`config.mk`:
```
export PLATFORM = asap7
export DESIGN_NAME = logic_gate_unit_flat
export DESIGN_NICKNAME = d
export VERILOG_FILES = /design/src/rtl/logic_gate_unit_if.sv /design/src/rtl/logic_gate_unit.sv /design/src/flat_wrapper.sv
export SDC_FILE = /design/constraint.sdc
export NUM_CORES = 1
export LEC_CHECK = 0
export ABC_AREA = 1
export BUFFER_PORTS_ARGS = -buffer_cell BUFx2_ASAP7_75t_R
export CORE_MARGIN = 0.5
export CORE_UTILIZATION = 57
export CORNER = TC
export CTS_CLUSTER_DIAMETER = 15
export DETAILED_ROUTE_END_ITERATION = 12
export GPL_TIMING_DRIVEN = 0
export MAX_ROUTING_LAYER = M5
export PLACE_DENSITY = 0.83
export SKIP_CTS_REPAIR_TIMING = 1
export SYNTH_ARGS = -nofsm -noshare
export SYNTH_HDL_FRONTEND = slang
export SYNTH_SLANG_ARGS = --single-unit
```
`constraint.sdc`:
```
# times in ps, capacitances in fF
create_clock -name clk -period 315 [get_ports clk]
set_input_delay 47.25 -clock clk [delete_from_list [all_inputs] [get_ports clk]]
set_output_delay 47.25 -clock clk [all_outputs]
set_load 1 [all_outputs]
```
`src/rtl/logic_gate_unit_if.sv`:
```
// Handshake bundle for logic_gate_unit: operand side (in_*), result side (out_*)
// and the delivered-result counter.
interface logic_gate_unit_if #(
    parameter int WIDTH = 8,
    parameter int CNT_W = 16
);
    logic             in_valid;
    logic             in_ready;
    logic [2:0]       op;
    logic [WIDTH-1:0] in1;
    logic [WIDTH-1:0] in2;
    logic             out_valid;
    logic             out_ready;
    logic [WIDTH-1:0] out;
    logic             out_any;
    logic             out_all;
    logic [CNT_W-1:0] txn_cnt;

    modport master (
        output in_valid, op, in1, in2, out_ready,
        input  in_ready, out_valid, out, out_any, out_all, txn_cnt
    );

    modport slave (
        input  in_valid, op, in1, in2, out_ready,
        output in_ready, out_valid, out, out_any, out_all, txn_cnt
    );
endinterface

```
`src/rtl/logic_gate_unit.sv`:
```
// Registered, stallable eight-op bitwise gate stage with reduction flags and a result counter.
// Define LOGIC_GATE_UNIT_SKID_EN for a two-entry skid buffer with registered in_ready.
module logic_gate_unit #(
    parameter int WIDTH = 8,
    parameter int CNT_W = 16
) (
    input  logic               clk,
    input  logic               rst_n,
    logic_gate_unit_if.slave   bus
);
    typedef struct packed {
        logic [WIDTH-1:0] res;
        logic             any;
        logic             all;
    } ent_t;

    logic [WIDTH-1:0] res_c;
    ent_t             new_ent;
    logic             push;
    logic             pop;
    logic [CNT_W-1:0] txn_cnt_q, txn_cnt_d;
    ent_t             ent0_q, ent0_d;

    always_comb begin
        res_c = '0;
        case (bus.op)
            3'b000:  res_c = bus.in1 & bus.in2;
            3'b001:  res_c = bus.in1 | bus.in2;
            3'b010:  res_c = bus.in1 ^ bus.in2;
            3'b011:  res_c = ~(bus.in1 & bus.in2);
            3'b100:  res_c = ~(bus.in1 | bus.in2);
            3'b101:  res_c = ~(bus.in1 ^ bus.in2);
            3'b110:  res_c = bus.in1;
            default: res_c = ~bus.in1;
        endcase
        new_ent.res = res_c;
        new_ent.any = |res_c;
        new_ent.all = &res_c;
    end

`ifdef LOGIC_GATE_UNIT_SKID_EN
    // ent0 is always the oldest entry; ent1 only holds data at occupancy 2.
    logic [1:0] occ_q, occ_d;
    ent_t       ent1_q, ent1_d;
    logic       in_ready_q, in_ready_d;

    assign push = bus.in_valid && in_ready_q;
    assign pop  = (occ_q != 2'd0) && bus.out_ready;

    always_comb begin
        occ_d  = occ_q;
        ent0_d = ent0_q;
        ent1_d = ent1_q;
        case ({push, pop})
            2'b10: begin
                if (occ_q == 2'd0) ent0_d = new_ent;
                else               ent1_d = new_ent;
                occ_d = occ_q + 2'd1;
            end
            2'b01: begin
                ent0_d = ent1_q;
                occ_d  = occ_q - 2'd1;
            end
            2'b11: begin
                if (occ_q == 2'd1) begin
                    ent0_d = new_ent;
                end else begin
                    ent0_d = ent1_q;
                    ent1_d = new_ent;
                end
            end
            default: ;
        endcase
        in_ready_d = (occ_d < 2'd2);
    end

    always_ff @(posedge clk or negedge rst_n) begin
        if (!rst_n) begin
            occ_q      <= 2'd0;
            ent0_q     <= '0;
            ent1_q     <= '0;
            in_ready_q <= 1'b1;
        end else begin
            occ_q      <= occ_d;
            ent0_q     <= ent0_d;
            ent1_q     <= ent1_d;
            in_ready_q <= in_ready_d;
        end
    end

    assign bus.in_ready  = in_ready_q;
    assign bus.out_valid = (occ_q != 2'd0);
`else
    logic vld_q, vld_d;

    // A delivering consumer frees the register in the same cycle.
    assign bus.in_ready = !vld_q || bus.out_ready;
    assign push         = bus.in_valid && bus.in_ready;
    assign pop          = vld_q && bus.out_ready;

    always_comb begin
        ent0_d = push ? new_ent : ent0_q;
        vld_d  = push || (vld_q && !bus.out_ready);
    end

    always_ff @(posedge clk or negedge rst_n) begin
        if (!rst_n) begin
            vld_q  <= 1'b0;
            ent0_q <= '0;
        end else begin
            vld_q  <= vld_d;
            ent0_q <= ent0_d;
        end
    end

    assign bus.out_valid = vld_q;
`endif

    always_comb begin
        txn_cnt_d = txn_cnt_q;
        if (pop) txn_cnt_d = txn_cnt_q + CNT_W'(1);
    end

    always_ff @(posedge clk or negedge rst_n) begin
        if (!rst_n) txn_cnt_q <= '0;
        else        txn_cnt_q <= txn_cnt_d;
    end

    assign bus.out     = ent0_q.res;
    assign bus.out_any = ent0_q.any;
    assign bus.out_all = ent0_q.all;
    assign bus.txn_cnt = txn_cnt_q;
endmodule

```
`src/flat_wrapper.sv`:
```
// flat-port wrapper written by rule: the top's interface ports become plain ports
module logic_gate_unit_flat 
#(
    parameter int WIDTH = 8,
    parameter int CNT_W = 16
)
  (clk, rst_n, bus_in_valid, bus_op, bus_in1, bus_in2, bus_out_ready, bus_in_ready, bus_out_valid, bus_out, bus_out_any, bus_out_all, bus_txn_cnt);
  logic_gate_unit_if #(.WIDTH(WIDTH), .CNT_W(CNT_W)) bus_i ();
  input  logic clk;
  input  logic rst_n;
  input wire logic [$bits(bus_i.in_valid)-1:0] bus_in_valid;
  input wire logic [$bits(bus_i.op)-1:0] bus_op;
  input wire logic [$bits(bus_i.in1)-1:0] bus_in1;
  input wire logic [$bits(bus_i.in2)-1:0] bus_in2;
  input wire logic [$bits(bus_i.out_ready)-1:0] bus_out_ready;
  output wire logic [$bits(bus_i.in_ready)-1:0] bus_in_ready;
  output wire logic [$bits(bus_i.out_valid)-1:0] bus_out_valid;
  output wire logic [$bits(bus_i.out)-1:0] bus_out;
  output wire logic [$bits(bus_i.out_any)-1:0] bus_out_any;
  output wire logic [$bits(bus_i.out_all)-1:0] bus_out_all;
  output wire logic [$bits(bus_i.txn_cnt)-1:0] bus_txn_cnt;
  assign bus_i.in_valid = bus_in_valid;
  assign bus_i.op = bus_op;
  assign bus_i.in1 = bus_in1;
  assign bus_i.in2 = bus_in2;
  assign bus_i.out_ready = bus_out_ready;
  assign bus_in_ready = bus_i.in_ready;
  assign bus_out_valid = bus_i.out_valid;
  assign bus_out = bus_i.out;
  assign bus_out_any = bus_i.out_any;
  assign bus_out_all = bus_i.out_all;
  assign bus_txn_cnt = bus_i.txn_cnt;
  logic_gate_unit #(.WIDTH(WIDTH), .CNT_W(CNT_W)) u_core (.clk(clk), .rst_n(rst_n), .bus(bus_i));
endmodule
```
After elaboration in Yosys (flattened, before gate mapping)
Cells that the tools add are included.

cells by class
  add/subtract/negate cells = 1
  equal/unequal tests = 6
  multiplexer cells = 1
  bitwise gates (word level) = 7
  reduce and logical (&&, ||, !) cells = 10

operators with widths
  cell                   count
  $pmux 8 s7             1
  $not 8->8              4
  $add 16x1->16 const B  1
  $eq 3x3->1 const B     3
  $and 8x8->8            1
  $or 8x8->8             1
  $reduce_and 8->1       1
  $reduce_or 8->1        1
  $xor 8x8->8            1
  $eq 3x2->1 const B     2
  $eq 3x1->1 const B     1
  $logic_and 1x1->1      3
  $logic_not 3->1        1
  $logic_not 1->1        2
  $logic_or 1x1->1       2

storage, ports and cells
  bits in registers = 27
  input port bits = 23
  output and inout bits = 28
  logic and storage cells = 30

Depth between registers and ports, before layout
Gate-level depths: netlist of the first run.

  word-level depth = 4
  gate-level depth with buffers = 11
  mapped depth without buffers = 10

Worst setup path after synthesis of the first run
OpenSTA, ideal clock, no wires.

  kind = reg2reg
  start = register u_core.txn_cnt_q[0] (netlist: u_core.bus.txn_cnt[0])
  end = register u_core.txn_cnt_q[12] (netlist: u_core.bus.txn_cnt[12])
  library setup time = 18.9 ps
  data arrival time = 238.5 ps
  slack = 57.6 ps
  stages on the path, launching flop included = 7
  buffers on the path = 0
  clock period less this slack = 257.4 ps
  path through = DFFASRHQNx1 > NOR2x1 > NAND3x2 > NOR3x2 > NAND3x2 > NOR3x2 > XOR2x2

on the way
  word-level cells in the longest chain between the ends = 1

ends and longest elaborated chain
  item                      RTL line                RTL
  start: declaration        logic_gate_unit.sv:21   logic [CNT_W-1:0] txn_cnt_q, txn_cnt_d;
  start signal: assignment  logic_gate_unit.sv:126  else txn_cnt_q <= txn_cnt_d;
  $add 16x1->16             logic_gate_unit.sv:121  if (pop) txn_cnt_d = txn_cnt_q + CNT_W'(1);

Every way passes these cells.
A chain may end at the register's enable or synchronous reset.

Worst setup path in the final report of the first run
Ends and elaborated chain as after synthesis.

==> results of run 1 <==
==> worst paths after layout <==
path,cells past startpoint,to,startpoint
max,6,u_core.bus.txn_cnt[12],u_core.bus.txn_cnt[0]
min,1,u_core.bus.out_valid,rst_n
max reg2reg,6,u_core.bus.txn_cnt[12],u_core.bus.txn_cnt[0]
min reg2reg,1,u_core.bus.out[3],u_core.bus.out[3]
max in group asynchronous,1,u_core.bus.txn_cnt[13],rst_n
min in group clk,2,u_core.bus.out_valid,bus_in_valid
==> kinds of logic after synthesis <==
| family | after synthesis | share of synthesized area, % |
|---|---|---|
| AOI/OAI and AO/OA | 48 | 15.9 |
| DFF | 27 | 29.5 |
| other | 1 | 0.126 |
| xor gates and xnor gates | 10 | 4.62 |
| buffers and inverters | 52 | 7.77 |
| and+or+nand+nor | 137 | 42.1 |
==> area by class of cell <==
cell class	count	area [um2]
multi-input cells	195	21.7
fillers	321	16.9
flip-flops and latches	27	10.2
repair buffers	49	3.57
inverters	49	2.35
well taps	56	1.63
tie cells	27	1.18
clock buffers	4	0.423
plain buffers	3	0.350
==> critical path: stages, from the launching register on <==
cell and delay, ps:
DFFASRHQNx1 77, NOR2x1 32, NAND3x2 32, NOR3x2 24, NAND3x2 32, NOR3x2 27, XOR2x2 38
==> synth_stat cells <==
cell / n
AND3x1: 7
BUFx4f: 1
NAND3x1: 6
AO21x1: 13
INVx6: 1
INVx1: 41
AOI21x1: 5
TIEHIx1: 1
OR3x2: 2
INVx4: 1
AOI22x1: 5
DFFASRHQNx1: 27
NAND3x2: 2
NAND2x2: 8
XNOR2x2: 1
BUFx3: 1
XOR2x2: 9
OAI21x1: 11
NOR2x2: 8
OR3x1: 3
AND3x2: 1
OA21x2: 7
BUFx6f: 1
AND2x2: 12
NOR2x1: 41
OR2x4: 1
AOI211x1: 2
AND2x4: 1
OA22x2: 2
INVx2: 6
OAI22x1: 3
OR2x2: 3
NOR3x2: 2
NOR3x1: 4
NAND2x1: 36
==> state kept, by name, summed over array words and instances, names as in the netlist <==
signal	cells
u_core.bus.out_any	1
u_core.bus.out	8
u_core.bus.out_valid	1
u_core.bus.txn_cnt	16
u_core.bus.out_all	1
==> power groups by stage <==
stage / clock (uW) / combinational (uW) / sequential, uW
5_1_grt: 55.4 / 164 / 129
4_1_cts: 52.7 / 157 / 128
3_5_place_dp: 0 / 156 / 131
3_3_place_gp: 0 / 154 / 130
2_1_floorplan: 0 / 117 / 129
6_report: 52.8 / 156 / 128
==> per-layer routing <==
| layer | vias to the layer above | global-route usage [%] | part of all wire (%) | routed length, um |
|---|---|---|---|---|
| M4 | 25 | 1.40 | 5.1 | 27 |
| M1 | 985 | - | - | - |
| M5 | 0 | 2.98 | 3.6 | 19 |
| M2 | 1260 | 20.6 | 39 | 206 |
| M3 | 97 | 20.0 | 52 | 277 |
| M6 | 0 | - | 0 | 0 |
| M7 | - | - | 0 | 0 |
==> metrics by stage <==
step           hold WS (ps)  utilization, %  cell area [um2]  total power (uW)  instances
3_3_place_gp           57.1            70.3             41.0               284        406
2_1_floorplan          26.1               -             35.8               246        301
3_5_place_dp           57.0            70.3             41.0               288        406
4_1_cts                8.32            71.0             41.5               338        410
6_report               5.96            71.0             41.5               337        410
5_1_grt                6.06            71.0             41.5               349        410
==> flow_metrics.py, run 1 <==
metrics = {
    "timing": {
        "worst_pin_slew_ps": 118,
        "fin_crit_sh_pct": 88.2,
        "fin_crit_ps": 278,
        "drv_slew": 0,
        "relSlewSlack_pct": 63.0,
        "hold_violations": 0,
        "layout_setup_ws_ps": 37.2,
        "max_clock_freq_mhz": 3600,
        "setup_tns_ps": 0,
        "setup_viol": 0,
        "clock_skew_ps": 3.93,
        "rsz0062_at_grt": "false",
    },
    "worst_setup_path": {
        "path_class": "reg2reg",
        "arrival_ps": 315,
        "crit_fanout": 5,
        "critPathCaptureType": "flop",
        "start_kind": "flop",
        "r2r_slack_ps": 37,
        "crit_required_ps": 352,
    },
    "power_and_ir_drop": {
        "pwr-share-comb_pct": 46.3,
        "peakVddDrop_uv": 2660,
        "p_int_uw": 202,
        "p_leak_uw": 0.0292,
        "p_clk_share_pct": 15.7,
        "switching_share_pct": 40.1,
        "power_switching_uw": 135,
        "power_frac_seq_pct": 38.0,
        "p_per_area_nw_per_um2": 8130,
    },
    "detailed_routing": {
        "vias": 2367,
        "first_pass_iters": 3,
        "ant_nets": 0,
        "drt_iter0_drc": 24,
        "drt_wl_total_um": 531,
        "drcViolationCount": 0,
        "routedWlPerCell_um": 1.30,
        "vias_per_cell": 5.77,
    },
    "cells_and_area": {
        "drive_gt1_share_pct": 34.7,
        "layout_commonest_cell": "BUFx2",
        "fin_nets": 378,
        "area_growth_pct": 19.5,
        "final_cell_mix": "52 x BUFx2, 41 x INVx1, 41 x NOR2x1",
        "diodes": 0,
    },
    "synth": {
        "yosysUniqueCellTypes": 35,
        "synth_top_cell_by_area": "DFFASRHQNx1",
        "ys_warn_count": 1,
        "synth_seq_cells": 27,
        "syn_avg_cell_area_um2": 0.126,
        "ys_top_cells_by_area": "DFFASRHQNx1 29%, NOR2x1 10%, NAND2x1 9.1%",
        "synth_area_um2": 34.7,
        "ys_seq_area_share_pct": 29.5,
        "netlist.area_leader.share_pct": 29.5,
        "synth_cells": 275,
    },
    "global_routing": {
        "grt_pass1_wl_um": 949,
        "grt_usage_pct": 12.1,
        "grt_max_degree": 28,
        "overflow": 0,
        "grt_pass1_vias": 2337,
    },
    "clocking": {
        "clkTransAtPathRegs_ps": 44,
        "cts_max_level": 1,
        "cts_root_buf": "BUFx2",
        "numCtsBuffers": 3,
        "cts_buffer_depth": 2,
        "cts_tree": "built",
        "numClockSinks": 27,
        "clk_latency_ps": 50,
    },
    "floorplan": {
        "die_width_um": 8.80,
        "rows": 28,
        "die_h_um": 8.80,
        "die_area_um2": 77.5,
        "coreArea_um2": 58.4,
        "initial_utilization_pct": 59.4,
        "ios": 51,
    },
    "place": {
        "dpl_worst_slack_ps": 37.9,
        "dpl.hpwl_um": 455,
        "io_buffer_count": 49,
        "gp_congestion": 0.552,
    },
    "flow_run": {
        "max-cap-violations": 0,
    },
    "min_path": {
        "hold_class": "in2async",
    },
    "status": {
        "outcome": "completed",
    },
}
(Power assumes the default switching activity.)
==> run 2: changes to the inputs <==
--- a/config.mk
+++ b/config.mk
@@ -15,6 +15,7 @@
 export GPL_TIMING_DRIVEN = 0
 export MAX_ROUTING_LAYER = M5
 export PLACE_DENSITY = 0.83
+export RECOVER_POWER = 50
 export SKIP_CTS_REPAIR_TIMING = 1
 export SYNTH_ARGS = -nofsm -noshare
 export SYNTH_HDL_FRONTEND = slang
==> run 2 against run 1 <==
  * Non-clock buffer count is the same
  * Routed wire length did not move
  * Cell count is the same
  * Largest cell class unchanged
  * First-iteration DRC count is the same
  * Worst hold slack is essentially flat
  * Clock-buffer cell count stayed put
  * Combinational power barely moved
  * Largest power group unchanged
==> flow_metrics.py, run 2 (same netlist as run 1, synthesis figures left out) <==
metrics = {
    "power_and_ir_drop": {
        "p_per_area_nw_per_um2": 8130,
        "p_leak_uw": 0.0292,
        "peakVddDrop_uv": 2660,
        "finalPower_uw": 337,
    },
    "global_routing": {
        "grt_pass1_wl_um": 949,
        "m3_usage_pct": 20.0,
        "overflow": 0,
        "busiest_layer": "M2",
        "grt_max_degree": 28,
        "m4_usage_pct": 1.40,
        "grt_usage_pct": 12.1,
        "m2_usage_pct": 20.6,
        "grt_pass1_vias": 2337,
    },
    "place": {
        "io_buffer_count": 49,
        "gp_congestion": 0.552,
        "dpl.hpwl_um": 455,
        "dpl_worst_slack_ps": 37.9,
    },
    "timing": {
        "worst_pin_slew_ps": 118,
        "fin_crit_sh_pct": 88.2,
        "setup_viol": 0,
        "layout_setup_ws_ps": 37.2,
        "fin_crit_ps": 278,
        "clock_skew_ps": 3.93,
        "setup_tns_ps": 0,
        "relSlewSlack_pct": 63.0,
        "drv_slew": 0,
        "hold_violations": 0,
        "rsz0062_at_grt": "false",
        "max_clock_freq_mhz": 3600,
    },
    "clocking": {
        "clkTransAtPathRegs_ps": 44,
        "clk_latency_ps": 50,
        "cts_tree": "built",
        "numClockSinks": 27,
        "cts_max_level": 1,
        "cts_root_buf": "BUFx2",
        "cts_buffer_depth": 2,
        "numCtsBuffers": 3,
    },
    "worst_setup_path": {
        "path_class": "reg2reg",
        "crit_path_top_delay_cell": "DFFASRHQNx1",
        "crit_required_ps": 352,
        "crit_buf_inv": 0,
        "start_kind": "flop",
        "critPathCaptureType": "flop",
        "crit_family": "simple AND/OR/NAND/NOR gates",
        "path_cells": "NOR2x1, NAND3x2, NOR3x2, NAND3x2, NOR3x2, XOR2x2",
        "crit_fanout": 5,
        "cpPeakStageDelay_ps": 77,
        "worstRegToRegCells": 6,
        "regToRegEndpoint": "u_core.bus.txn_cnt[12]",
        "r2r_slack_ps": 37,
        "arrival_ps": 315,
        "r2r_start": "u_core.bus.txn_cnt[0]",
    },
    "min_path": {
        "hold_class": "in2async",
    },
    "cells_and_area": {
        "final_cell_mix": "52 x BUFx2, 42 x INVx1, 41 x NOR2x1",
        "area_growth_pct": 19.5,
        "drive_gt1_share_pct": 34.5,
        "diodes": 0,
        "layout_commonest_cell": "BUFx2",
        "largest_register_ffs": 16,
        "fin_nets": 378,
    },
    "floorplan": {
        "rows": 28,
        "ios": 51,
        "coreArea_um2": 58.4,
        "die_width_um": 8.80,
        "die_area_um2": 77.5,
        "die_h_um": 8.80,
        "initial_utilization_pct": 59.4,
    },
    "detailed_routing": {
        "ant_nets": 0,
        "drt_wl_total_um": 531,
        "drcViolationCount": 0,
        "vias_per_cell": 5.77,
        "vias": 2367,
        "drt_iter0_drc": 24,
        "routedWlPerCell_um": 1.30,
        "first_pass_iters": 3,
    },
    "status": {
        "outcome": "completed",
    },
    "flow_run": {
        "max-cap-violations": 0,
    },
}
==> run 2: changes by cell type in the layout (fill, tap and decap cells not counted) <==
cell,previous run,this run
INVx1,41,42
INVx2,6,5
==> run 2: area by class of cell <==
class	count	area, um2
Clock buffer	4	0.423
Timing Repair Buffer	49	3.57
Buffer	3	0.350
Tie cell	27	1.18
Fill cell	319	16.9
Inverter	49	2.33
Sequential cell	27	10.2
Tap cell	56	1.63
Multi-Input combinational cell	195	21.7
==> run 2: metrics by stage <==
stage / util [%] / instances / hold WS (ps) / area, um2
floorplan: - / 301 / 26.1 / 35.8
global placement: 70.3 / 406 / 57.1 / 41.0
detailed placement: 70.3 / 406 / 57.0 / 41.0
CTS: 71.0 / 410 / 8.32 / 41.5
global route: 71.0 / 410 / 6.06 / 41.5
finish: 71.0 / 410 / 5.96 / 41.5
==> run 2: worst max path at each step <==
stage / startpoint / to / slack (ps) / depth (start not counted)
floorplan: u_core.bus.txn_cnt[0] / u_core.bus.txn_cnt[12] / 58 / 6
global placement: bus_op[1] / u_core.bus.out_all / 39 / 10
detailed placement: bus_op[1] / u_core.bus.out_all / 38 / 10
CTS: u_core.bus.txn_cnt[0] / u_core.bus.txn_cnt[12] / 37 / 6
global route: u_core.bus.txn_cnt[0] / u_core.bus.txn_cnt[15] / 28 / 8
finish: u_core.bus.txn_cnt[0] / u_core.bus.txn_cnt[12] / 37 / 6
==> run 2: power by group <==
group	switching, uW	internal, uW	total, uW	leakage, uW
logic	85.5	70.6	156	0.0242
registers	20.1	108	128	0.00451
clock network	29.6	23.2	52.8	0.000512
total	135	202	337	0.0292
==> run 2: worst reg2reg max path: stages, from the launching register on <==
cell and delay [ps]:
DFFASRHQNx1 77, NOR2x1 33, NAND3x2 33, NOR3x2 25, NAND3x2 33, NOR3x2 28
XOR2x2 38
==> run 2: metal layers <==
layer	vias to the layer above	part of all wire, %	wire length (um)
M7	-	0	0
M6	0	0	0
M5	0	3.6	19
M4	25	5.1	27
M3	97	52	277
M2	1260	39	206
M1	985	-	-
